This run uses the IHP SG13G2 PDK with a modified .lib file. The gates' delay, capacitance and power values were changed, so the results differ from those of the original IHP SG13G2. The other PDK files (.lef, .gds, wire RC) are unchanged.

<file path="config.mk">
export PLATFORM = ihp-sg13g2
export DESIGN_NAME = ser_frame_demux
export DESIGN_NICKNAME = d
export VERILOG_FILES = /design/src/rtl/ser_frame_demux.sv
export SDC_FILE = /design/constraint.sdc
export NUM_CORES = 1
export LEC_CHECK = 0
export BUFFER_PORTS_ARGS = -buffer_cell sg13g2_buf_2
export CORE_MARGIN = 24
export CORE_UTILIZATION = 50
export DETAILED_ROUTE_END_ITERATION = 6
export LIB_FILES = /design/modified/sg13g2_stdcell_typ_1p20V_25C.lib
export PLACE_DENSITY_LB_ADDON = 0.05
export REMOVE_ABC_BUFFERS = 1
export SYNTH_ARGS = -nofsm -noshare
export SYNTH_HDL_FRONTEND = slang
export SYNTH_SLANG_ARGS = --single-unit
</file>
<file path="constraint.sdc">
create_clock -name clk -period 1.5 [get_ports clk]
set_input_delay 0.225 -clock clk [delete_from_list [all_inputs] [get_ports clk]]
set_output_delay 0.225 -clock clk [all_outputs]
set_load 0.01 [all_outputs]
</file>
<file path="src/rtl/ser_frame_demux.sv">
// ser_frame_demux: bit-serial frame receiver and channel router.
// One bit arrives per push-button strobe. A frame is a start bit (0), an
// ADDR_W-bit channel address (MSB first), a CNT_W-bit payload length (MSB
// first) and then that many payload bits, which are presented one by one on
// the addressed channel's serOut/serOutValid pair.
module ser_frame_demux #(
   parameter int ADDR_W = 2,
   parameter int CNT_W  = 4
) (
   input  logic                     clk,
   input  logic                     rst,
   input  logic                     clkPB,
   input  logic                     serIn,
   output logic [(2**ADDR_W)-1:0]   serOut,
   output logic [(2**ADDR_W)-1:0]   serOutValid,
   output logic [CNT_W-1:0]         cnt_out,
   output logic [ADDR_W-1:0]        ch_out,
   output logic                     busy,
   output logic                     frame_done
);

   localparam int NCH    = 2**ADDR_W;
   localparam int FLD_MX = (ADDR_W > CNT_W) ? ADDR_W : CNT_W;
   localparam int BC_W   = $clog2(FLD_MX) + 1;

   typedef enum logic [2:0] {
      S_IDLE = 3'd0,
      S_ADDR = 3'd1,
      S_LEN  = 3'd2,
      S_DATA = 3'd3,
      S_DONE = 3'd4
   } state_t;

   // Shift one bit into the LSB of an address-wide register (MSB-first field).
   function automatic logic [ADDR_W-1:0] shift_addr(input logic [ADDR_W-1:0] v,
                                                    input logic b);
      logic [ADDR_W-1:0] r;
      r    = v << 1;
      r[0] = b;
      return r;
   endfunction

   // Shift one bit into the LSB of a length-wide register (MSB-first field).
   function automatic logic [CNT_W-1:0] shift_len(input logic [CNT_W-1:0] v,
                                                  input logic b);
      logic [CNT_W-1:0] r;
      r    = v << 1;
      r[0] = b;
      return r;
   endfunction

   // Synchroniser and edge-detect state
   logic pb_s1_q, pb_s2_q, pb_prev_q;
   logic ser_s1_q, ser_s2_q;

   // FSM state and registered outputs
   state_t            state_q;
   logic [BC_W-1:0]   bit_cnt_q;
   logic [CNT_W-1:0]  len_q;
   logic [ADDR_W-1:0] ch_q;
   logic [CNT_W-1:0]  cnt_q;
   logic [NCH-1:0]    ser_out_q;
   logic [NCH-1:0]    ser_valid_q;
   logic              busy_q;
   logic              frame_done_q;

   // Combinational helpers
   logic              tick_s;
   logic              bit_s;
   logic [ADDR_W-1:0] ch_d;
   logic [CNT_W-1:0]  len_d;
   logic              addr_last_s;
   logic              len_last_s;

   // Two-stage synchronisers for strobe and data; both share stage alignment
   // so the data sampled on a tick is the value present with the strobe.
   always_ff @(posedge clk) begin
      if (rst) begin
         pb_s1_q   <= 1'b0;
         pb_s2_q   <= 1'b0;
         pb_prev_q <= 1'b0;
         ser_s1_q  <= 1'b0;
         ser_s2_q  <= 1'b0;
      end else begin
         pb_s1_q   <= clkPB;
         pb_s2_q   <= pb_s1_q;
         pb_prev_q <= pb_s2_q;
         ser_s1_q  <= serIn;
         ser_s2_q  <= ser_s1_q;
      end
   end

   // Rising-edge tick of the synchronised strobe and next field values.
   always_comb begin
      tick_s      = pb_s2_q & ~pb_prev_q;
      bit_s       = ser_s2_q;
      ch_d        = shift_addr(ch_q, bit_s);
      len_d       = shift_len(len_q, bit_s);
      addr_last_s = (bit_cnt_q == BC_W'(ADDR_W - 1));
      len_last_s  = (bit_cnt_q == BC_W'(CNT_W - 1));
   end

   // Frame FSM with registered outputs; advances on tick, DONE lasts one clk.
   always_ff @(posedge clk) begin
      if (rst) begin
         state_q      <= S_IDLE;
         bit_cnt_q    <= '0;
         len_q        <= '0;
         ch_q         <= '0;
         cnt_q        <= '0;
         ser_out_q    <= '0;
         ser_valid_q  <= '0;
         busy_q       <= 1'b0;
         frame_done_q <= 1'b0;
      end else begin
         ser_valid_q  <= '0;
         frame_done_q <= 1'b0;
         case (state_q)
            S_IDLE: begin
               // Only a 0 is a start bit; idle 1s are ignored.
               if (tick_s && !bit_s) begin
                  state_q   <= S_ADDR;
                  bit_cnt_q <= '0;
                  busy_q    <= 1'b1;
               end
            end
            S_ADDR: begin
               if (tick_s) begin
                  ch_q <= ch_d;
                  if (addr_last_s) begin
                     state_q   <= S_LEN;
                     bit_cnt_q <= '0;
                  end else begin
                     bit_cnt_q <= bit_cnt_q + BC_W'(1);
                  end
               end
            end
            S_LEN: begin
               if (tick_s) begin
                  len_q <= len_d;
                  if (len_last_s) begin
                     bit_cnt_q <= '0;
                     if (len_d != '0) begin
                        state_q <= S_DATA;
                        cnt_q   <= len_d;
                     end else begin
                        // Empty payload: finish the frame immediately.
                        state_q      <= S_DONE;
                        cnt_q        <= '0;
                        frame_done_q <= 1'b1;
                     end
                  end else begin
                     bit_cnt_q <= bit_cnt_q + BC_W'(1);
                  end
               end
            end
            S_DATA: begin
               if (tick_s) begin
                  ser_out_q[ch_q]   <= bit_s;
                  ser_valid_q[ch_q] <= 1'b1;
                  cnt_q             <= cnt_q - CNT_W'(1);
                  if (cnt_q == CNT_W'(1)) begin
                     state_q      <= S_DONE;
                     frame_done_q <= 1'b1;
                  end
               end
            end
            S_DONE: begin
               state_q <= S_IDLE;
               busy_q  <= 1'b0;
            end
            default: begin
               state_q <= S_IDLE;
               busy_q  <= 1'b0;
            end
         endcase
      end
   end

   assign serOut      = ser_out_q;
   assign serOutValid = ser_valid_q;
   assign cnt_out     = cnt_q;
   assign ch_out      = ch_q;
   assign busy        = busy_q;
   assign frame_done  = frame_done_q;

endmodule

</file>
<file path="ihp-sg13g2_excerpts/config.mk">
# Some lines of ihp-sg13g2/config.mk
# A value set with ?= is a default, which the design's own settings replace.
export DONT_USE_CELLS += \
sg13g2_lgcp_1 \
sg13g2_sighold \
sg13g2_slgcp_1 \
sg13g2_dfrbp_2
export MIN_ROUTING_LAYER    ?= Metal2
export MAX_ROUTING_LAYER    ?= Metal5
</file>
<file path="ihp-sg13g2_excerpts/tech.lef">
# Some lines of ihp-sg13g2/lef/sg13g2_tech.lef
LAYER Metal1
  TYPE ROUTING ;
  DIRECTION HORIZONTAL ;
  PITCH 0.42 ;
  WIDTH 0.16 ;
END Metal1
LAYER Metal2
  TYPE ROUTING ;
  DIRECTION VERTICAL ;
  PITCH 0.48 ;
  WIDTH 0.20 ;
END Metal2
LAYER Metal3
  TYPE ROUTING ;
  DIRECTION HORIZONTAL ;
  PITCH 0.42 ;
  WIDTH 0.20 ;
END Metal3
LAYER Metal4
  TYPE ROUTING ;
  DIRECTION VERTICAL ;
  PITCH 0.48 ;
  WIDTH 0.20 ;
END Metal4
LAYER Metal5
  TYPE ROUTING ;
  DIRECTION HORIZONTAL ;
  PITCH 0.42 ;
  WIDTH 0.20 ;
END Metal5
# Some lines of ihp-sg13g2/lef/sg13g2_stdcell.lef
SITE CoreSite
  CLASS CORE ;
  SIZE 0.48 BY 3.78 ;
END CoreSite
</file>
<file path="ihp-sg13g2_excerpts/setRC.tcl">
# Some lines of ihp-sg13g2/setRC.tcl
# kohm/um and pF/um, for estimates until the routed wires are extracted.
set_layer_rc -layer Metal2 -resistance 2.53519E-03 -capacitance 1.69121E-04
set_layer_rc -layer Metal3 -resistance 1.54329E-03 -capacitance 1.82832E-04
set_layer_rc -layer Metal4 -resistance 6.31424E-04 -capacitance 1.66454E-04
set_layer_rc -layer Metal5 -resistance 6.84051E-04 -capacitance 8.57431E-05
set_wire_rc -signal -resistance 2.07259E-03 -capacitance 1.73072E-04
set_wire_rc -clock -resistance 2.48603E-03 -capacitance 1.44812E-04
</file>
<file path="ihp-sg13g2_excerpts/modified/cells.lib">
/* modified .lib (not the original values) */
/* An excerpt, not the whole library; the values are the modified ones that the flow read. Cells:
   for some kinds of gate, the type with the most instances after synthesis of the first run. Some
   cells of the worst setup path after layout of the first run are included. Some of that path's
   arcs have their delay table, with only the index points near the path's slews and loads. Where
   several tables fit an arc's edges, the slowest sets its delay; tables that set no delay on this
   path are left out. The other tables are samples, cut to their first index points. Everything else
   is left out. */
/* /design/modified/sg13g2_stdcell_typ_1p20V_25C.lib (modified) */
library (sg13g2_stdcell_typ_1p20V_25C) {
  delay_model : table_lookup;
  capacitive_load_unit (1,pf);
  leakage_power_unit : "1pW";
  time_unit : "1ns";
  voltage_unit : "1V";
  nom_voltage : 1.2;
  power_lut_template (POWER_7x7ds1) {
    variable_1 : input_transition_time;
    variable_2 : total_output_net_capacitance;
  }
  lu_table_template (TIMING_DELAY_7x7ds1) {
    variable_1 : input_net_transition;
    variable_2 : total_output_net_capacitance;
  }
  power_lut_template (passive_POWER_7x1ds1) {
    variable_1 : input_transition_time;
  }
  cell (sg13g2_a21oi_1) {
    area : 9.072;
    cell_leakage_power : 56.0937;
    pin (Y) {
      direction : "output";
      function : "!((A1*A2)+B1)";
      max_capacitance : 0.3;
      internal_power () {
        related_pin : "B1";
        rise_power (POWER_7x7ds1) {
          index_1 ("0.0186, 0.0966");
          index_2 ("0.001, 0.0234");
          values ( \
            "0.00295441, 0.00354387", \
            "0.0028761, 0.00321601" \
          );
        }
      }
    }
    pin (A1) {
      direction : "input";
      capacitance : 0.002381;
    }
    pin (A2) {
      direction : "input";
      capacitance : 0.0024091;
    }
    pin (B1) {
      direction : "input";
      capacitance : 0.00227385;
    }
  }
  cell (sg13g2_a22oi_1) {
    area : 10.8486;
    pin (Y) {
      direction : "output";
      function : "!((A1*A2)+(B1*B2))";
      max_capacitance : 0.3;
      timing () {
        related_pin : "A2";
        timing_sense : negative_unate;
        timing_type : combinational;
        when : "(A1 * B1)";
        cell_rise (TIMING_DELAY_7x7ds1) {
          index_1 ("0.0186, 0.0966, 0.174");
          index_2 ("0.001, 0.0234");
          values ( \
            "0.0791949, 0.247899", \
            "0.117954, 0.291477", \
            "0.142217, 0.328057" \
          );
        }
      }
    }
    pin (A1) {
      direction : "input";
      capacitance : 0.00245185;
    }
    pin (A2) {
      direction : "input";
      capacitance : 0.0024456;
    }
    pin (B1) {
      direction : "input";
      capacitance : 0.00239992;
    }
    pin (B2) {
      direction : "input";
      capacitance : 0.00238216;
    }
  }
  cell (sg13g2_and2_1) {
    area : 9.072;
    cell_leakage_power : 64.6767;
    pin (X) {
      direction : "output";
      function : "(A*B)";
      max_capacitance : 0.3;
      timing () {
        related_pin : "A";
        timing_sense : positive_unate;
        timing_type : combinational;
        cell_rise (TIMING_DELAY_7x7ds1) {
          index_1 ("0.0186, 0.0966, 0.174");
          index_2 ("0.001, 0.0234");
          values ( \
            "0.0643086, 0.13103", \
            "0.0955326, 0.163198", \
            "0.116023, 0.184489" \
          );
        }
      }
    }
    pin (A) {
      direction : "input";
      capacitance : 0.00244086;
    }
    pin (B) {
      direction : "input";
      capacitance : 0.00243468;
    }
  }
  cell (sg13g2_buf_1) {
    area : 7.2576;
    pin (X) {
      direction : "output";
      function : "A";
      max_capacitance : 0.3;
      timing () {
        related_pin : "A";
        timing_sense : positive_unate;
        timing_type : combinational;
        cell_fall (TIMING_DELAY_7x7ds1) {
          index_1 ("0.174, 0.3294");
          index_2 ("0.001, 0.0234, 0.039");
          values ( \
            "0.153915, 0.238657, 0.289842", \
            "0.193779, 0.2841, 0.335146" \
          );
        }
      }
    }
    pin (A) {
      direction : "input";
      capacitance : 0.00196915;
    }
  }
  cell (sg13g2_buf_4) {
    area : 14.5152;
    cell_leakage_power : 222.654;
    pin (X) {
      direction : "output";
      function : "A";
      max_capacitance : 1.2;
    }
    pin (A) {
      direction : "input";
      capacitance : 0.00322087;
    }
  }
  cell (sg13g2_dfrbpq_1) {
    area : 48.9888;
    cell_leakage_power : 178.681;
    pin (Q) {
      direction : "output";
      function : "IQ";
      max_capacitance : 0.3;
    }
    pin (CLK) {
      direction : "input";
      capacitance : 0.00216035;
      internal_power () {
        rise_power (passive_POWER_7x1ds1) {
          index_1 ("0.0186, 0.0966, 0.174");
          values ( \
            "0.0171225, 0.0165238, 0.0165647" \
          );
        }
      }
    }
    pin (D) {
      direction : "input";
      capacitance : 0.0011073;
    }
    pin (RESET_B) {
      direction : "input";
      capacitance : 0.00396759;
    }
    ff (IQ,IQN) {
      clear : "RESET_B'";
      clocked_on : "CLK";
      next_state : "D";
    }
  }
  cell (sg13g2_dfrbpq_2) {
    area : 50.8032;
    pin (Q) {
      direction : "output";
      function : "IQ";
      max_capacitance : 0.6;
      timing () {
        related_pin : "CLK";
        timing_sense : non_unate;
        timing_type : rising_edge;
        cell_rise (TIMING_DELAY_7x7ds1) {
          index_1 ("0.0186, 0.0966");
          index_2 ("0.001, 0.0468");
          values ( \
            "0.269641, 0.385184", \
            "0.330095, 0.445624" \
          );
        }
      }
    }
    pin (CLK) {
      direction : "input";
      capacitance : 0.00216767;
    }
    pin (D) {
      direction : "input";
      capacitance : 0.00111016;
    }
    pin (RESET_B) {
      direction : "input";
      capacitance : 0.00400196;
    }
    ff (IQ,IQN) {
      clear : "RESET_B'";
      clocked_on : "CLK";
      next_state : "D";
    }
  }
  cell (sg13g2_inv_1) {
    area : 5.4432;
    cell_leakage_power : 46.6224;
    pin (Y) {
      direction : "output";
      function : "!(A)";
      max_capacitance : 0.3;
      timing () {
        related_pin : "A";
        timing_sense : negative_unate;
        timing_type : combinational;
        cell_rise (TIMING_DELAY_7x7ds1) {
          index_1 ("0.0186, 0.0966, 0.174");
          index_2 ("0.001, 0.0234, 0.039");
          values ( \
            "0.0329035, 0.135835, 0.205019", \
            "0.0637334, 0.203806, 0.275747", \
            "0.0791349, 0.257648, 0.337979" \
          );
        }
      }
    }
    pin (A) {
      direction : "input";
      capacitance : 0.00275275;
    }
  }
  cell (sg13g2_mux2_1) {
    area : 18.144;
    cell_leakage_power : 128.096;
    pin (X) {
      direction : "output";
      function : "(!S*A0)+(S*A1)";
      max_capacitance : 0.3;
      timing () {
        related_pin : "A0";
        timing_sense : positive_unate;
        timing_type : combinational;
        cell_rise (TIMING_DELAY_7x7ds1) {
          index_1 ("0.0186, 0.0966");
          index_2 ("0.001, 0.0234");
          values ( \
            "0.0730967, 0.138437", \
            "0.105955, 0.171603" \
          );
        }
      }
    }
    pin (A0) {
      direction : "input";
      capacitance : 0.00225225;
    }
    pin (A1) {
      direction : "input";
      capacitance : 0.00233653;
    }
    pin (S) {
      direction : "input";
      capacitance : 0.00409075;
    }
  }
  cell (sg13g2_nand2_1) {
    area : 7.2576;
    cell_leakage_power : 38.9979;
    pin (Y) {
      direction : "output";
      function : "!(A*B)";
      max_capacitance : 0.3;
    }
    pin (A) {
      direction : "input";
      capacitance : 0.00343426;
    }
    pin (B) {
      direction : "input";
      capacitance : 0.00354396;
    }
  }
  cell (sg13g2_nand3_1) {
    area : 9.072;
    pin (Y) {
      direction : "output";
      function : "!(A*B*C)";
      max_capacitance : 0.3;
      timing () {
        related_pin : "A";
        timing_sense : negative_unate;
        timing_type : combinational;
        cell_fall (TIMING_DELAY_7x7ds1) {
          index_1 ("0.174, 0.3294, 0.6408");
          index_2 ("0.001, 0.0234");
          values ( \
            "0.0924839, 0.272515", \
            "0.116798, 0.336104", \
            "0.152116, 0.433824" \
          );
        }
      }
    }
    pin (A) {
      direction : "input";
      capacitance : 0.00342693;
    }
    pin (B) {
      direction : "input";
      capacitance : 0.00358129;
    }
    pin (C) {
      direction : "input";
      capacitance : 0.00354521;
    }
  }
  cell (sg13g2_nor2_1) {
    area : 7.2576;
    cell_leakage_power : 56.388;
    pin (Y) {
      direction : "output";
      function : "!(A+B)";
      max_capacitance : 0.3;
    }
    pin (A) {
      direction : "input";
      capacitance : 0.00361841;
    }
    pin (B) {
      direction : "input";
      capacitance : 0.00347368;
    }
  }
  cell (sg13g2_nor3_1) {
    area : 9.072;
    pin (Y) {
      direction : "output";
      function : "!(A+B+C)";
      max_capacitance : 0.3;
      timing () {
        related_pin : "C";
        timing_sense : negative_unate;
        timing_type : combinational;
        cell_fall (TIMING_DELAY_7x7ds1) {
          index_1 ("0.0186, 0.0966");
          index_2 ("0.001, 0.0234");
          values ( \
            "0.0236255, 0.0725739", \
            "0.0469492, 0.118249" \
          );
        }
      }
    }
    pin (A) {
      direction : "input";
      capacitance : 0.00358307;
    }
    pin (B) {
      direction : "input";
      capacitance : 0.00359649;
    }
    pin (C) {
      direction : "input";
      capacitance : 0.00344952;
    }
  }
  cell (sg13g2_o21ai_1) {
    area : 9.072;
    cell_leakage_power : 89.9144;
    pin (Y) {
      direction : "output";
      function : "!((A1+A2)*B1)";
      max_capacitance : 0.3;
      timing () {
        related_pin : "A1";
        timing_sense : negative_unate;
        timing_type : combinational;
        cell_rise (TIMING_DELAY_7x7ds1) {
          index_1 ("0.0186, 0.0966");
          index_2 ("0.001, 0.0234, 0.039");
          values ( \
            "0.104273, 0.348858, 0.516335", \
            "0.148743, 0.39941, 0.567328" \
          );
        }
      }
      internal_power () {
        related_pin : "B1";
        rise_power (POWER_7x7ds1) {
          index_1 ("0.0186, 0.0966, 0.174");
          index_2 ("0.001, 0.0234, 0.039");
          values ( \
            "0.00146722, 0.00191215, 0.00190555", \
            "0.00133435, 0.00170767, 0.00174143", \
            "0.00146281, 0.00158234, 0.00170048" \
          );
        }
      }
    }
    pin (A1) {
      direction : "input";
      capacitance : 0.00296696;
    }
    pin (A2) {
      direction : "input";
      capacitance : 0.00293973;
    }
    pin (B1) {
      direction : "input";
      capacitance : 0.00282447;
    }
  }
  cell (sg13g2_or2_1) {
    area : 9.072;
    cell_leakage_power : 64.3412;
    pin (X) {
      direction : "output";
      function : "(A+B)";
      max_capacitance : 0.3;
      timing () {
        related_pin : "A";
        timing_sense : positive_unate;
        timing_type : combinational;
        cell_rise (TIMING_DELAY_7x7ds1) {
          index_1 ("0.0186, 0.0966");
          index_2 ("0.001, 0.0234, 0.039");
          values ( \
            "0.0766587, 0.166384, 0.225453", \
            "0.127201, 0.217638, 0.276779" \
          );
        }
      }
    }
    pin (A) {
      direction : "input";
      capacitance : 0.00212313;
    }
    pin (B) {
      direction : "input";
      capacitance : 0.00197552;
    }
  }
  cell (sg13g2_tiehi) {
    area : 7.2576;
    cell_leakage_power : 22.0651;
    pin (L_HI) {
      direction : "output";
      function : "1";
    }
  }
  cell (sg13g2_xnor2_1) {
    area : 14.5152;
    cell_leakage_power : 120.756;
    pin (Y) {
      direction : "output";
      function : "!(A^B)";
      max_capacitance : 0.3;
      timing () {
        related_pin : "A";
        timing_sense : non_unate;
        timing_type : combinational;
        cell_rise (TIMING_DELAY_7x7ds1) {
          index_1 ("0.0186, 0.0966, 0.174");
          index_2 ("0.001, 0.0234");
          values ( \
            "0.0527642, 0.180823", \
            "0.0794797, 0.212026", \
            "0.0960758, 0.238976" \
          );
        }
      }
    }
    pin (A) {
      direction : "input";
      capacitance : 0.00483474;
    }
    pin (B) {
      direction : "input";
      capacitance : 0.00437595;
    }
  }
}
</file>
# results with the modified .lib
# Word level (Yosys, flattened, before mapping)
# Cells that the tools add are included.
# Widths: inputs -> output; s select.
[op_classes]
n_eq_ne = 13
n_reduce_logical = 16
n_mux = 31
add_sub_neg = 2
n_lt_le_gt_ge = 2
bitwise_logic = 5
[op_table]
columns = ["op", "count"]
rows = [
  ["$mux 3", 13],
  ["$mux 4", 4],
  ["$ne 2x2->1 const B", 7],
  ["$pmux 3 s4", 1],
  ["$eq 3x2->1 const B", 3],
  ["$pmux 3 s3", 1],
  ["$pmux 4 s2", 1],
  ["$reduce_and 2->1", 4],
  ["$reduce_and 4->1", 2],
  ["$mux 1", 7],
  ["$reduce_and 7->1", 1],
  ["$eq 3x1->1 const B", 2],
  ["$reduce_or 3->1", 2],
  ["$bwmux 4", 1],
  ["$eq 4x1->1 const B", 1],
  ["$not 1->1", 4],
  ["$pmux 1 s2", 2],
  ["$reduce_bool 4->1", 1],
  ["$sub 4x1->4 const B", 1],
  ["$add 3x1->3 const B", 1],
  ["$logic_not 3->1", 1],
  ["$lt 2x3->1 const B", 1],
  ["$reduce_bool 3->1", 1],
  ["$demux 1 s2", 1],
  ["5 further kinds", 6],
]
[totals]
elab_cells = 83
ff_bits = 30
input_bits = 4

# Depth between registers and ports, before layout
# Gate-level depths: netlist of the first run.
[depth]
ltp_word = 5
ltp_mapped = 7

# Worst setup path before layout of the first run
# Ideal clock, no wire load.
[synth_timing]
path_kind = "reg-to-reg"
startpoint = "reg state_q[2]"
endpoint = "reg ser_out_q[0] (netlist: serOut[0])"
t_required_ns = 1.296
slack_ns = 0.113
period_less_slack_ns = 1.387
n_path_buf = 2
setup_time_ns = 0.204
t_arrival_ns = 1.183
stages_incl_launch_ff = 8
path_cell_list = "dfrbpq_1 -> buf_16 -> nand3b_1 -> or2_1 -> buf_4 -> nor3_1 -> mux2_1 -> nor2b_1"
[synth_via]
elab_chain_len = 2
[synth_lines]
columns = ["element", "line_no", "rtl"]
rows = [
  ["from (decl)", "57", "state_t state_q;"],
  ["from (signal assigned)", "106", "state_q <= S_IDLE;"],
  ["from (signal assigned)", "122", "state_q <= S_ADDR;"],
  ["from (signal assigned)", "131", "state_q <= S_LEN;"],
  ["$eq 3x2->1", "118", "case (state_q)"],
  ["$reduce_and 2->1 (no source line)", "--", ""],
  ["to (signal, indexed assignment)", "159", "ser_out_q[ch_q] <= bit_s;"],
  ["to (decl)", "62", "logic [NCH-1:0] ser_out_q;"],
]
# Every way passes these cells.
# A chain may end at the register's enable or synchronous reset.

# Worst setup path in the final report of the first run
[layout_timing]
startpoint = "reg state_q[1]"
endpoint = "reg bit_cnt_q[1]"
[layout_via]
elab_chain_len = 3
[layout_lines]
columns = ["element", "line_no", "rtl"]
rows = [
  ["$eq 3x1->1 (tied with other cells)", "118", ""],
  ["$ne 2x2->1 (no source line) or $reduce_bool 3->1 (tied branches)", "--", ""],
  ["$reduce_and 4->1 (no source line)", "--", ""],
  ["to (signal assigned)", "134", "bit_cnt_q <= bit_cnt_q + BC_W'(1);"],
  ["to (signal assigned)", "153", "bit_cnt_q <= bit_cnt_q + BC_W'(1);"],
  ["to (decl)", "58", "logic [BC_W-1:0] bit_cnt_q;"],
]
# Parallel ways exist; a longest one is shown, timed or not.

# The excerpt's cells in the synthesized netlist of the first run
[synth_cells_by_type]
columns = ["cell", "count", "area_um2"]
rows = [
  ["dfrbpq_1", 30, 1469.7],
  ["a21oi_1", 17, 154.2],
  ["nor2_1", 15, 108.9],
  ["o21ai_1", 14, 127.0],
  ["nand2_1", 12, 87.1],
  ["nor3_1", 7, 63.5],
  ["inv_1", 5, 27.2],
  ["mux2_1", 4, 72.6],
  ["buf_4", 4, 58.1],
  ["or2_1", 4, 36.3],
  ["buf_1", 4, 29.0],
  ["a22oi_1", 3, 32.5],
  ["and2_1", 2, 18.1],
  ["nand3_1", 2, 18.1],
  ["xnor2_1", 1, 14.5],
  ["tiehi", 1, 7.3],
  ["other types (14)", 47, 549.8],
  ["total", 172, 2873.9],
]

# Worst setup path after layout of the first run, arc by arc
# Loads are pin plus wire capacitance. Wire resistance can move a delay away from a plain table lookup.
[layout_launch]
path_kind = "reg-to-reg"
launch_clk_at_ns = 0.3251
[layout_path_arcs]
columns = ["cell", "arc", "edge_in_out", "input_wire_delay_ns", "in_slew_ns", "output_load_pF", "arc_delay_ns", "t_out_ns"]
rows = [
  ["dfrbpq_2", "CLK to Q", "rise to rise", 0.0000, 0.0521, 0.0348, 0.3806, 0.7058],
  ["buf_1", "A to X", "rise to rise", 0.0006, 0.1307, 0.0082, 0.1655, 0.8719],
  ["nor2_1", "B to Y", "rise to fall", 0.0001, 0.0659, 0.0047, 0.0454, 0.9174],
  ["a22oi_1", "A2 to Y", "fall to rise", 0.0000, 0.0453, 0.0150, 0.1989, 1.1164],
  ["nand3_1", "A to Y", "rise to fall", 0.0003, 0.2098, 0.0142, 0.2096, 1.3262],
  ["buf_1", "A to X", "fall to fall", 0.0001, 0.1762, 0.0097, 0.1875, 1.5137],
  ["a21oi_2", "B1 to Y", "fall to rise", 0.0002, 0.0628, 0.0088, 0.1020, 1.6159],
  ["nor3_1", "C to Y", "rise to fall", 0.0001, 0.0948, 0.0038, 0.0552, 1.6713],
]
[layout_path_end]
t_arrival_ns = 1.6713
t_required_ns = 1.6299
slack_ns = -0.0414

# results with the modified .lib
==> results of run 1 <==
[power by group through the flow]
stage	sequential [mW]	combinational, mW	clock [mW]
after floorplan	1.71	0.0293	0
after global placement	1.71	0.0576	0
after detailed placement	1.71	0.0584	0
after CTS	1.69	0.0607	0.558
after global routing	1.69	0.0766	0.596
final	1.69	0.0694	0.542
[logic make-up (layout without fill, tap and decap cells)]
logic type,Yosys count,count (layout),share of synthesized area
AO/OA/AOI/OAI,40,40,0.138
XOR/XNOR,1,1,0.00505
buffers and inverters,17,70,0.0732
flip-flops,30,30,0.511
multiplexers,4,4,0.0253
other,1,30,0.00253
AND/OR/NAND/NOR,79,79,0.245
[final cells by class]
type / count / area [sq um] / share of cell area
Clock buffer: 11 / 149 / 0.0409
Timing Repair Buffer: 53 / 508 / 0.140
Multi-Input combinational cell: 124 / 1240 / 0.341
Sequential cell: 30 / 1480 / 0.406
Inverter: 6 / 45.4 / 0.0125
Tie cell: 30 / 218 / 0.0598
[state kept, by name, indices dropped and copies added, names as in the netlist]
register / cells
serOutValid: 4
ser_s1_q: 1
bit_s: 1
ch_out: 2
pb_s1_q: 1
cnt_out: 4
len_q: 3
bit_cnt_q: 3
busy: 1
serOut: 4
pb_prev_q: 1
frame_done: 1
pb_s2_q: 1
state_q: 3
[through the flow]
stage               power (mW)  cell area [sq um]  setup slack, ns
global route              2.36               3640           -0.123
detailed placement        1.77               3280          -0.0616
global placement          1.77               3280          0.00605
CTS                       2.31               3450          0.00237
floorplan                 1.74               2920           -0.306
finish                    2.30               3640          -0.0414
[routing by layer]
metal,wire (um),GRT usage,vias to the layer above,part of all wire
Metal5,0,0,-,0
Metal4,186,0,0,0.035
Metal3,2320,0.0766,49,0.43
Metal2,2840,0.125,640,0.53
Metal1,-,-,753,-
[cell usage after synthesis (4+ instances only)]
cell      instances
nor2_1           15
mux2_1            4
o21ai_1          14
a21oi_1          17
dfrbpq_1         30
nor2b_1          13
nand2_1          12
nand2b_1         10
nor4_1            7
buf_1             4
buf_4             4
or2_1             4
nor3_1            7
inv_1             5
[worst max path at each step]
stage	start	end	cells after the start
2_1_floorplan	state_q[0]	serOut[0]	5
3_3_place_gp	state_q[1]	state_q[1]	6
3_5_place_dp	state_q[1]	state_q[1]	6
4_1_cts	state_q[1]	state_q[1]	6
5_1_grt	state_q[1]	bit_cnt_q[1]	7
6_report	state_q[1]	bit_cnt_q[1]	7
[what timing repair did]
item | 4_1_cts | 5_1_grt
setup buffers | 2 | 7
endpoints found under the setup margin | 6 | 15
gates cloned | 0 | 0
resized for setup | 4 | 21
pin swaps | 0 | 11
==> flow_summary.json, run 1 <==
{
  "status": "finished, violations left",
  "violations": "negative setup slack",
  "clk_pin_slew_ns": 0.05,
  "core_sq_um": 5410,
  "arrival_ns": 1.67,
  "clkLatencyLatePin_ns": 0.33,
  "syn_inst": 172,
  "synth.avg_cell_area_sq_um": 16.7,
  "io_pins": 20,
  "seqPwrFrac": 0.735,
  "vias": 1442,
  "max_stage_delay_ns": 0.38,
  "dieArea_sq_um": 15300,
  "floorplan.rows": 19,
  "cts-buffers-inserted": 9,
  "routed_via_density": 5.68,
  "initial_core_util": 0.531,
  "finalHoldViolations": 0,
  "cpLargestDelayFamily": "flip-flops",
  "cp-start-kind": "flip-flop",
  "grt_max_degree": 9,
  "setup_viol": 2,
  "gr-total-overflow": 0,
  "cp_max_fo": 6,
  "drt_pass1_iterations": 4,
  "cp-end-kind": "flip-flop",
  "pwr-share-comb": 0.030,
  "synthTopCellsByArea": "dfrbpq_1, a21oi_1, o21ai_1, nor2b_1, nor2_1",
  "n_tap_cell": 0,
  "htree_levels": 3,
  "ys_seq_area_frac": 0.511,
  "worstPathCellList": "buf_1 > nor2_1 > a22oi_1 > nand3_1 > buf_1 > a21oi_2 > nor3_1",
  "fmax_mhz": 649,
  "n_fill_cell": 277,
  "clock-sinks": 30,
  "grt_usage": 0.0490,
  "r2r-start": "state_q[1]",
  "r2r-end": "bit_cnt_q[1]",
  "whs_ns": 0.0914,
  "wl_per_cell_um": 21.1,
  "cpMaxStageDelayCell": "dfrbpq_2",
  "grt_pass1_vias": 1391,
  "finalSetupTns_ns": -0.0560,
  "wl_um": 5350,
  "rsz0062_at_grt": "true",
  "finClkSkew_ns": 0.00380,
  "area_delta_synth_final_pct": 26.6,
  "p_leak_nw": 55.9,
  "relSlewSlack": 0.897,
  "yosysWarnings": 1,
  "final_cell_mix": "tiehi, dfrbpq_1, buf_2, buf_1",
  "antenna_found_initial": 0,
  "crit_top_cell": "buf_1",
  "max_slew.worst_pin.slew_ns": 0.258,
  "antenna_left": 0,
  "cp_num_buf_inv": 2,
  "grt_pass1_wl_um": 8390,
  "ir_drop_mv": 4.35,
  "worstSetupPathType": "flip-flop to flip-flop",
  "reg2reg_slack_ns": -0.04,
  "hold_start": "serIn",
  "synth_ff_type": "dfrbpq_1",
  "place_inst": 234,
  "clkPwrFrac": 0.235,
  "worstHoldPathCells": 2,
  "tritoncts": "done",
  "dpl.hpwl_um": 3960,
  "slew_violations": 0,
  "drt_iter0_markers": 104,
  "netlist_area_sq_um": 2870,
  "post_synth_num_cell_types": 30,
  "die_x_um": 124,
  "yosysTopAreaCell": "dfrbpq_1",
  "io_buffers": 19,
  "swShare": 0.0876,
  "layout.nets": 258,
  "drive_gt1_frac": 0.224,
  "min_to": "ser_s1_q",
  "die_h_um": 124,
  "root_buffer": "buf_4",
  "place.gp.congestion": 0.491,
  "cts_hold_buf": 0,
  "power_density_nw_per_um2": 632,
  "min_path_type": "input pin to flip-flop",
  "drv_cap": 0,
  "period_minus_slack_ns": 1.54,
  "clock_path_buffers": 2,
  "mostFrequentLayoutCell": "tiehi",
  "p_int_mw": 2.10,
  "period_share": 1.03,
  "synth_top_area_share": 0.511,
  "power_switching_mw": 0.202,
  "drc": 0,
  "setup_slack_ns": -0.0414,
  "cp.required_ns": 1.63,
  "yosys_register_bits": 30,
  "rr_worst_depth": 7,
  "fin_cells": 254,
  "drv_fanout": 0,
  "diodes": 0,
  "final_util": 0.672
}
(Power assumes the default switching activity.)
==> run 2: changes to the inputs <==
--- a/config.mk
+++ b/config.mk
@@ -5,9 +5,12 @@
 export SDC_FILE = /design/constraint.sdc
 export NUM_CORES = 1
 export LEC_CHECK = 0
+export ABC_AREA = 0
 export BUFFER_PORTS_ARGS = -buffer_cell sg13g2_buf_2
+export CELL_PAD_IN_SITES_DETAIL_PLACEMENT = 1
+export CELL_PAD_IN_SITES_GLOBAL_PLACEMENT = 2
 export CORE_MARGIN = 24
-export CORE_UTILIZATION = 50
+export CORE_UTILIZATION = 39
 export DETAILED_ROUTE_END_ITERATION = 6
 export LIB_FILES = /design/modified/sg13g2_stdcell_typ_1p20V_25C.lib
 export PLACE_DENSITY_LB_ADDON = 0.05
# results with the modified .lib
==> flow_summary.json, run 2 (synthesized netlist as in run 1, its figures left out) <==
{
  "grt_usage": 0.0491,
  "n_fill_cell": 515,
  "relSlewSlack": 0.892,
  "core_sq_um": 7110,
  "p_int_mw": 2.10,
  "dr.max_layer_used": "Metal4",
  "routed_via_density": 5.45,
  "setup_slack_ns": -0.0417,
  "setup_viol": 2,
  "antenna_found_initial": 0,
  "grt_max_degree": 9,
  "io_buffers": 19,
  "status": "finished, violations left",
  "clk_pin_slew_ns": 0.06,
  "cp_max_fo": 4,
  "power_density_nw_per_um2": 634,
  "crit_top_cell": "buf_1",
  "htree_levels": 3,
  "drc": 0,
  "wl_um": 6130,
  "gr-total-overflow": 0,
  "period_share": 1.03,
  "worstSetupPathType": "flip-flop to flip-flop",
  "rsz0062_at_grt": "true",
  "tritoncts": "done",
  "cts-buffers-inserted": 9,
  "violations": "negative setup slack",
  "fmax_mhz": 649,
  "antenna_left": 0,
  "die_x_um": 134,
  "drv_cap": 0,
  "clkLatencyLatePin_ns": 0.34,
  "final_cell_mix": "tiehi, buf_1, buf_2",
  "power_switching_mw": 0.226,
  "swShare": 0.0971,
  "die_h_um": 134,
  "root_buffer": "buf_4",
  "fin_cells": 261,
  "metal4_length_um": 198,
  "area_delta_synth_final_pct": 27.5,
  "place_ws_ns": -0.126,
  "slew_violations": 0,
  "diodes": 0,
  "clkPwrFrac": 0.243,
  "min_path_type": "input pin to flip-flop",
  "io_pins": 20,
  "dieArea_sq_um": 17900,
  "drive_gt1_frac": 0.218,
  "drt_iter0_markers": 32,
  "initial_core_util": 0.404,
  "cp.required_ns": 1.61,
  "place_inst": 237,
  "n_tap_cell": 0,
  "layout.nets": 265,
  "period_minus_slack_ns": 1.54,
  "p_leak_nw": 83.8,
  "ir_drop_mv": 3.75,
  "cp-end-kind": "flip-flop",
  "wl_metal3_um": 2490,
  "clock_path_buffers": 2,
  "clock-sinks": 30,
  "grt_pass1_wl_um": 9510,
  "arrival_ns": 1.65,
  "place.gp.congestion": 0.487,
  "vias": 1422,
  "finalHoldViolations": 0,
  "dpl.hpwl_um": 4500,
  "cpMaxStageDelayCell": "dfrbpq_2",
  "max_slew.worst_pin.slew_ns": 0.271,
  "finClkSkew_ns": 0.0130,
  "drt-metal2-wl_um": 3440,
  "max_stage_delay_ns": 0.37,
  "pwr-share-comb": 0.031,
  "cts_hold_buf": 0,
  "worstPathCellList": "buf_1 > nand2_1 > a22oi_1 > nand3_1 > buf_1 > o21ai_1",
  "floorplan.rows": 22,
  "cp-start-kind": "flip-flop",
  "grt_pass1_vias": 1470,
  "drt_pass1_iterations": 4,
  "wl_per_cell_um": 23.5,
  "seqPwrFrac": 0.726,
  "drv_fanout": 0
}
-- run 2: cell count changes in the layout (fill, tap and decap cells not counted), moves of 2 or more --
cell	previous run	this run
a21oi_1	13	15
buf_8	5	3
a21oi_2	4	2
buf_1	25	30
buf_2	25	28
-- run 2: timing repair --
action,CTS,global route
gates resized for setup,11,15
pin swaps,3,7
endpoints found under the setup margin,10,14
setup buffers,4,9
-- run 2: area by class of cell --
| class | instances | area (sq um) | share of cell area |
|---|---|---|---|
| inverter | 6 | 47.2 | 0.0129 |
| timing repair buffer | 60 | 539 | 0.147 |
| sequential | 30 | 1480 | 0.403 |
| tie | 30 | 218 | 0.0594 |
| clock buffer | 11 | 149 | 0.0406 |
| multi-input combinational | 124 | 1230 | 0.337 |
-- run 2: worst max-delay path, delay by kind of cell, from the launching register on --
| family | cells | cell delay [ns] |
|---|---|---|
| AO/OA/AOI/OAI | 2 | 0.33 |
| buffers and inverters | 2 | 0.35 |
| flip-flops | 1 | 0.37 |
| AND/OR/NAND/NOR | 2 | 0.26 |
-- run 2: power by group through the flow --
stage / sequential [mW] / clock, mW / combinational [mW]
2_1_floorplan: 1.71 / 0 / 0.0293
3_3_place_gp: 1.71 / 0 / 0.0588
3_5_place_dp: 1.71 / 0 / 0.0608
4_1_cts: 1.69 / 0.582 / 0.0634
5_1_grt: 1.68 / 0.622 / 0.0795
6_report: 1.69 / 0.565 / 0.0717
-- run 2: routing by layer --
layer | up-vias | GRT usage
Metal5 | - | 0
Metal4 | 0 | 0.000260
Metal3 | 35 | 0.0706
Metal2 | 620 | 0.133
Metal1 | 767 | -
-- run 2: path summary, 6_finish.rpt --
check | from | end | slack [ns] | depth (start not counted)
setup reg to reg | state_q[0] | bit_cnt_q[2] | -0.04 | 6
setup / recovery | state_q[0] | bit_cnt_q[2] | -0.04 | 6
hold / removal | serIn | ser_s1_q | 0.08 | 2
hold reg to reg | ser_s1_q | bit_s | 0.41 | 1
-- run 2: stage by stage --
stage	hold WS (ns)	TNS (ns)	area (sq um)	power, mW	util
after CTS	0.0681	-0.00760	3530	2.33	0.496
after global routing	0.0429	-0.667	3660	2.39	0.516
after global placement	0.368	-0.0494	3300	1.77	0.464
after detailed placement	0.388	-0.398	3300	1.77	0.464
final	0.0786	-0.0498	3660	2.32	0.516
after floorplan	0.298	-1.56	2920	1.74	-
==> run 3: changes to the inputs <==
--- a/config.mk
+++ b/config.mk
@@ -15,6 +15,7 @@
 export LIB_FILES = /design/modified/sg13g2_stdcell_typ_1p20V_25C.lib
 export PLACE_DENSITY_LB_ADDON = 0.05
 export REMOVE_ABC_BUFFERS = 1
+export SETUP_SLACK_MARGIN = 0.1
 export SYNTH_ARGS = -nofsm -noshare
 export SYNTH_HDL_FRONTEND = slang
 export SYNTH_SLANG_ARGS = --single-unit
# results with the modified .lib
==> flow_summary.json, run 3 (synthesized netlist as in run 1, its figures left out) <==
{
  "clock-sinks": 30,
  "floorplan.rows": 22,
  "setup_slack_ns": -0.0446,
  "io_buffers": 19,
  "drt_iter0_markers": 46,
  "stdcell_area_sq_um": 3880,
  "min_path_type": "input pin to flip-flop",
  "layout.nets": 272,
  "n_fill_cell": 496,
  "fmax_mhz": 647,
  "root_buffer": "buf_4",
  "drive_gt1_frac": 0.291,
  "worstSetupPathType": "flip-flop to flip-flop",
  "tritoncts": "done",
  "ir_drop_mv": 4.24,
  "grt_pass1_vias": 1503,
  "htree_levels": 3,
  "arrival_ns": 1.65,
  "metal4_length_um": 131,
  "io_pins": 20,
  "vias": 1453,
  "final_cell_mix": "buf_1, tiehi, buf_2",
  "cts-buffers-inserted": 9,
  "n_tap_cell": 0,
  "rr_worst_depth": 7,
  "area_delta_synth_final_pct": 34.8,
  "cp_max_fo": 5,
  "clkLatencyLatePin_ns": 0.35,
  "wl_um": 6390,
  "place.gp.congestion": 0.487,
  "period_minus_slack_ns": 1.54,
  "die_h_um": 134,
  "clock_path_buffers": 2,
  "cp-start-kind": "flip-flop",
  "finClkSkew_ns": 0.0129,
  "place_inst": 237,
  "relSlewSlack": 0.885,
  "drv_cap": 0,
  "cp-end-kind": "flip-flop",
  "antenna_found_initial": 0,
  "violations": "negative setup slack",
  "fin_cells": 268,
  "clk_pin_slew_ns": 0.06,
  "antenna_left": 0,
  "cp-startpoint": "state_q[0]",
  "diodes": 0,
  "grt_usage": 0.0502,
  "gr-total-overflow": 0,
  "drc": 0,
  "p_leak_nw": 82.0,
  "min_to": "ser_s1_q",
  "reg2reg_slack_ns": -0.04,
  "r2r-end": "bit_cnt_q[2]",
  "finalHoldViolations": 0,
  "rsz0062_at_grt": "true",
  "mostFrequentLayoutCell": "buf_1",
  "dieArea_sq_um": 17900,
  "drv_fanout": 0,
  "worstHoldPathCells": 2,
  "core_sq_um": 7110,
  "dpl.hpwl_um": 4500,
  "power_mw": 2.33,
  "cp.required_ns": 1.61,
  "wl_metal3_um": 2510,
  "routed_via_density": 5.42,
  "finalSetupTns_ns": -0.0697,
  "setup_viol": 3,
  "period_share": 1.03,
  "max_slew.worst_pin.slew_ns": 0.287,
  "placed_area_sq_um": 3300,
  "r2r-start": "state_q[0]",
  "drt-metal2-wl_um": 3740,
  "drt_pass1_iterations": 4,
  "status": "finished, violations left",
  "grt_max_degree": 9,
  "place_ws_ns": -0.126,
  "slew_violations": 0,
  "power_density_nw_per_um2": 602,
  "hold_start": "serIn",
  "initial_core_util": 0.404,
  "die_x_um": 134,
  "grt_pass1_wl_um": 9790,
  "wl_per_cell_um": 23.8
}
==> run 3: cell types whose count changed in the layout (fill, tap and decap cells not counted), moves of 2 or more <==
cell     change
buf_8        +6
buf_1        +2
nand2_1      -5
nor2_2       +3
nor3_1       -3
a21oi_2      +3
nand2_2      +5
a21oi_1      -3
nor3_2       +3
nor2_1       -3
==> run 3: repair_timing <==
item | 4_1_cts | 5_1_grt
resized for setup | 25 | 28
pin swaps | 13 | 15
hold buffers | 0 | 0
setup buffers | 12 | 9
setup endpoints to repair | 20 | 24
==> run 3: how the worst max path moves through the flow <==
stage,slack (ns),end,depth (start not counted)
global placement,-0.03,state_q[1],6
detailed placement,-0.13,bit_cnt_q[1],6
floorplan,-0.31,serOut[0],5
CTS,0.02,state_q[1],6
finish,-0.04,bit_cnt_q[2],7
global route,-0.13,bit_cnt_q[2],7
==> run 3: metal layers <==
layer | up-vias | GRT usage | part of all wire
Metal4 | 0 | 0.000260 | 0.021
Metal2 | 648 | 0.137 | 0.59
Metal3 | 22 | 0.0716 | 0.39
Metal1 | 783 | - | -
Metal5 | - | 0 | 0
==> run 3: layout make-up <==
type	instances	area, sq um	share of cell area
clock buffers	11	149	0.0384
inverters	6	49.0	0.0126
multi-input cells	124	1300	0.336
flip-flops and latches	30	1480	0.382
tie cells	30	218	0.0562
repair buffers	67	680	0.176
==> run 3: metrics by stage <==
stage | util | hold WS [ns]
after global placement | 0.464 | 0.368
final | 0.545 | 0.0771
after CTS | 0.514 | 0.0680
after floorplan | - | 0.298
after detailed placement | 0.464 | 0.388
after global routing | 0.545 | 0.0492
==> run 3: where the power goes <==
part / total (mW) / internal (mW) / switching (mW)
Clock: 0.566 / 0.381 / 0.185
Combinational: 0.0798 / 0.0398 / 0.0400
Sequential: 1.69 / 1.68 / 0.00451
Total: 2.33 / 2.10 / 0.230
==> run 3: critical path, stage by stage (launching register included) <==
cell and delay (ns):
dfrbpq_2 0.37, buf_8 0.16, nand2b_1 0.11, buf_1 0.14
a21o_1 0.18, a21oi_1 0.13, o21ai_1 0.12, o21ai_1 0.09
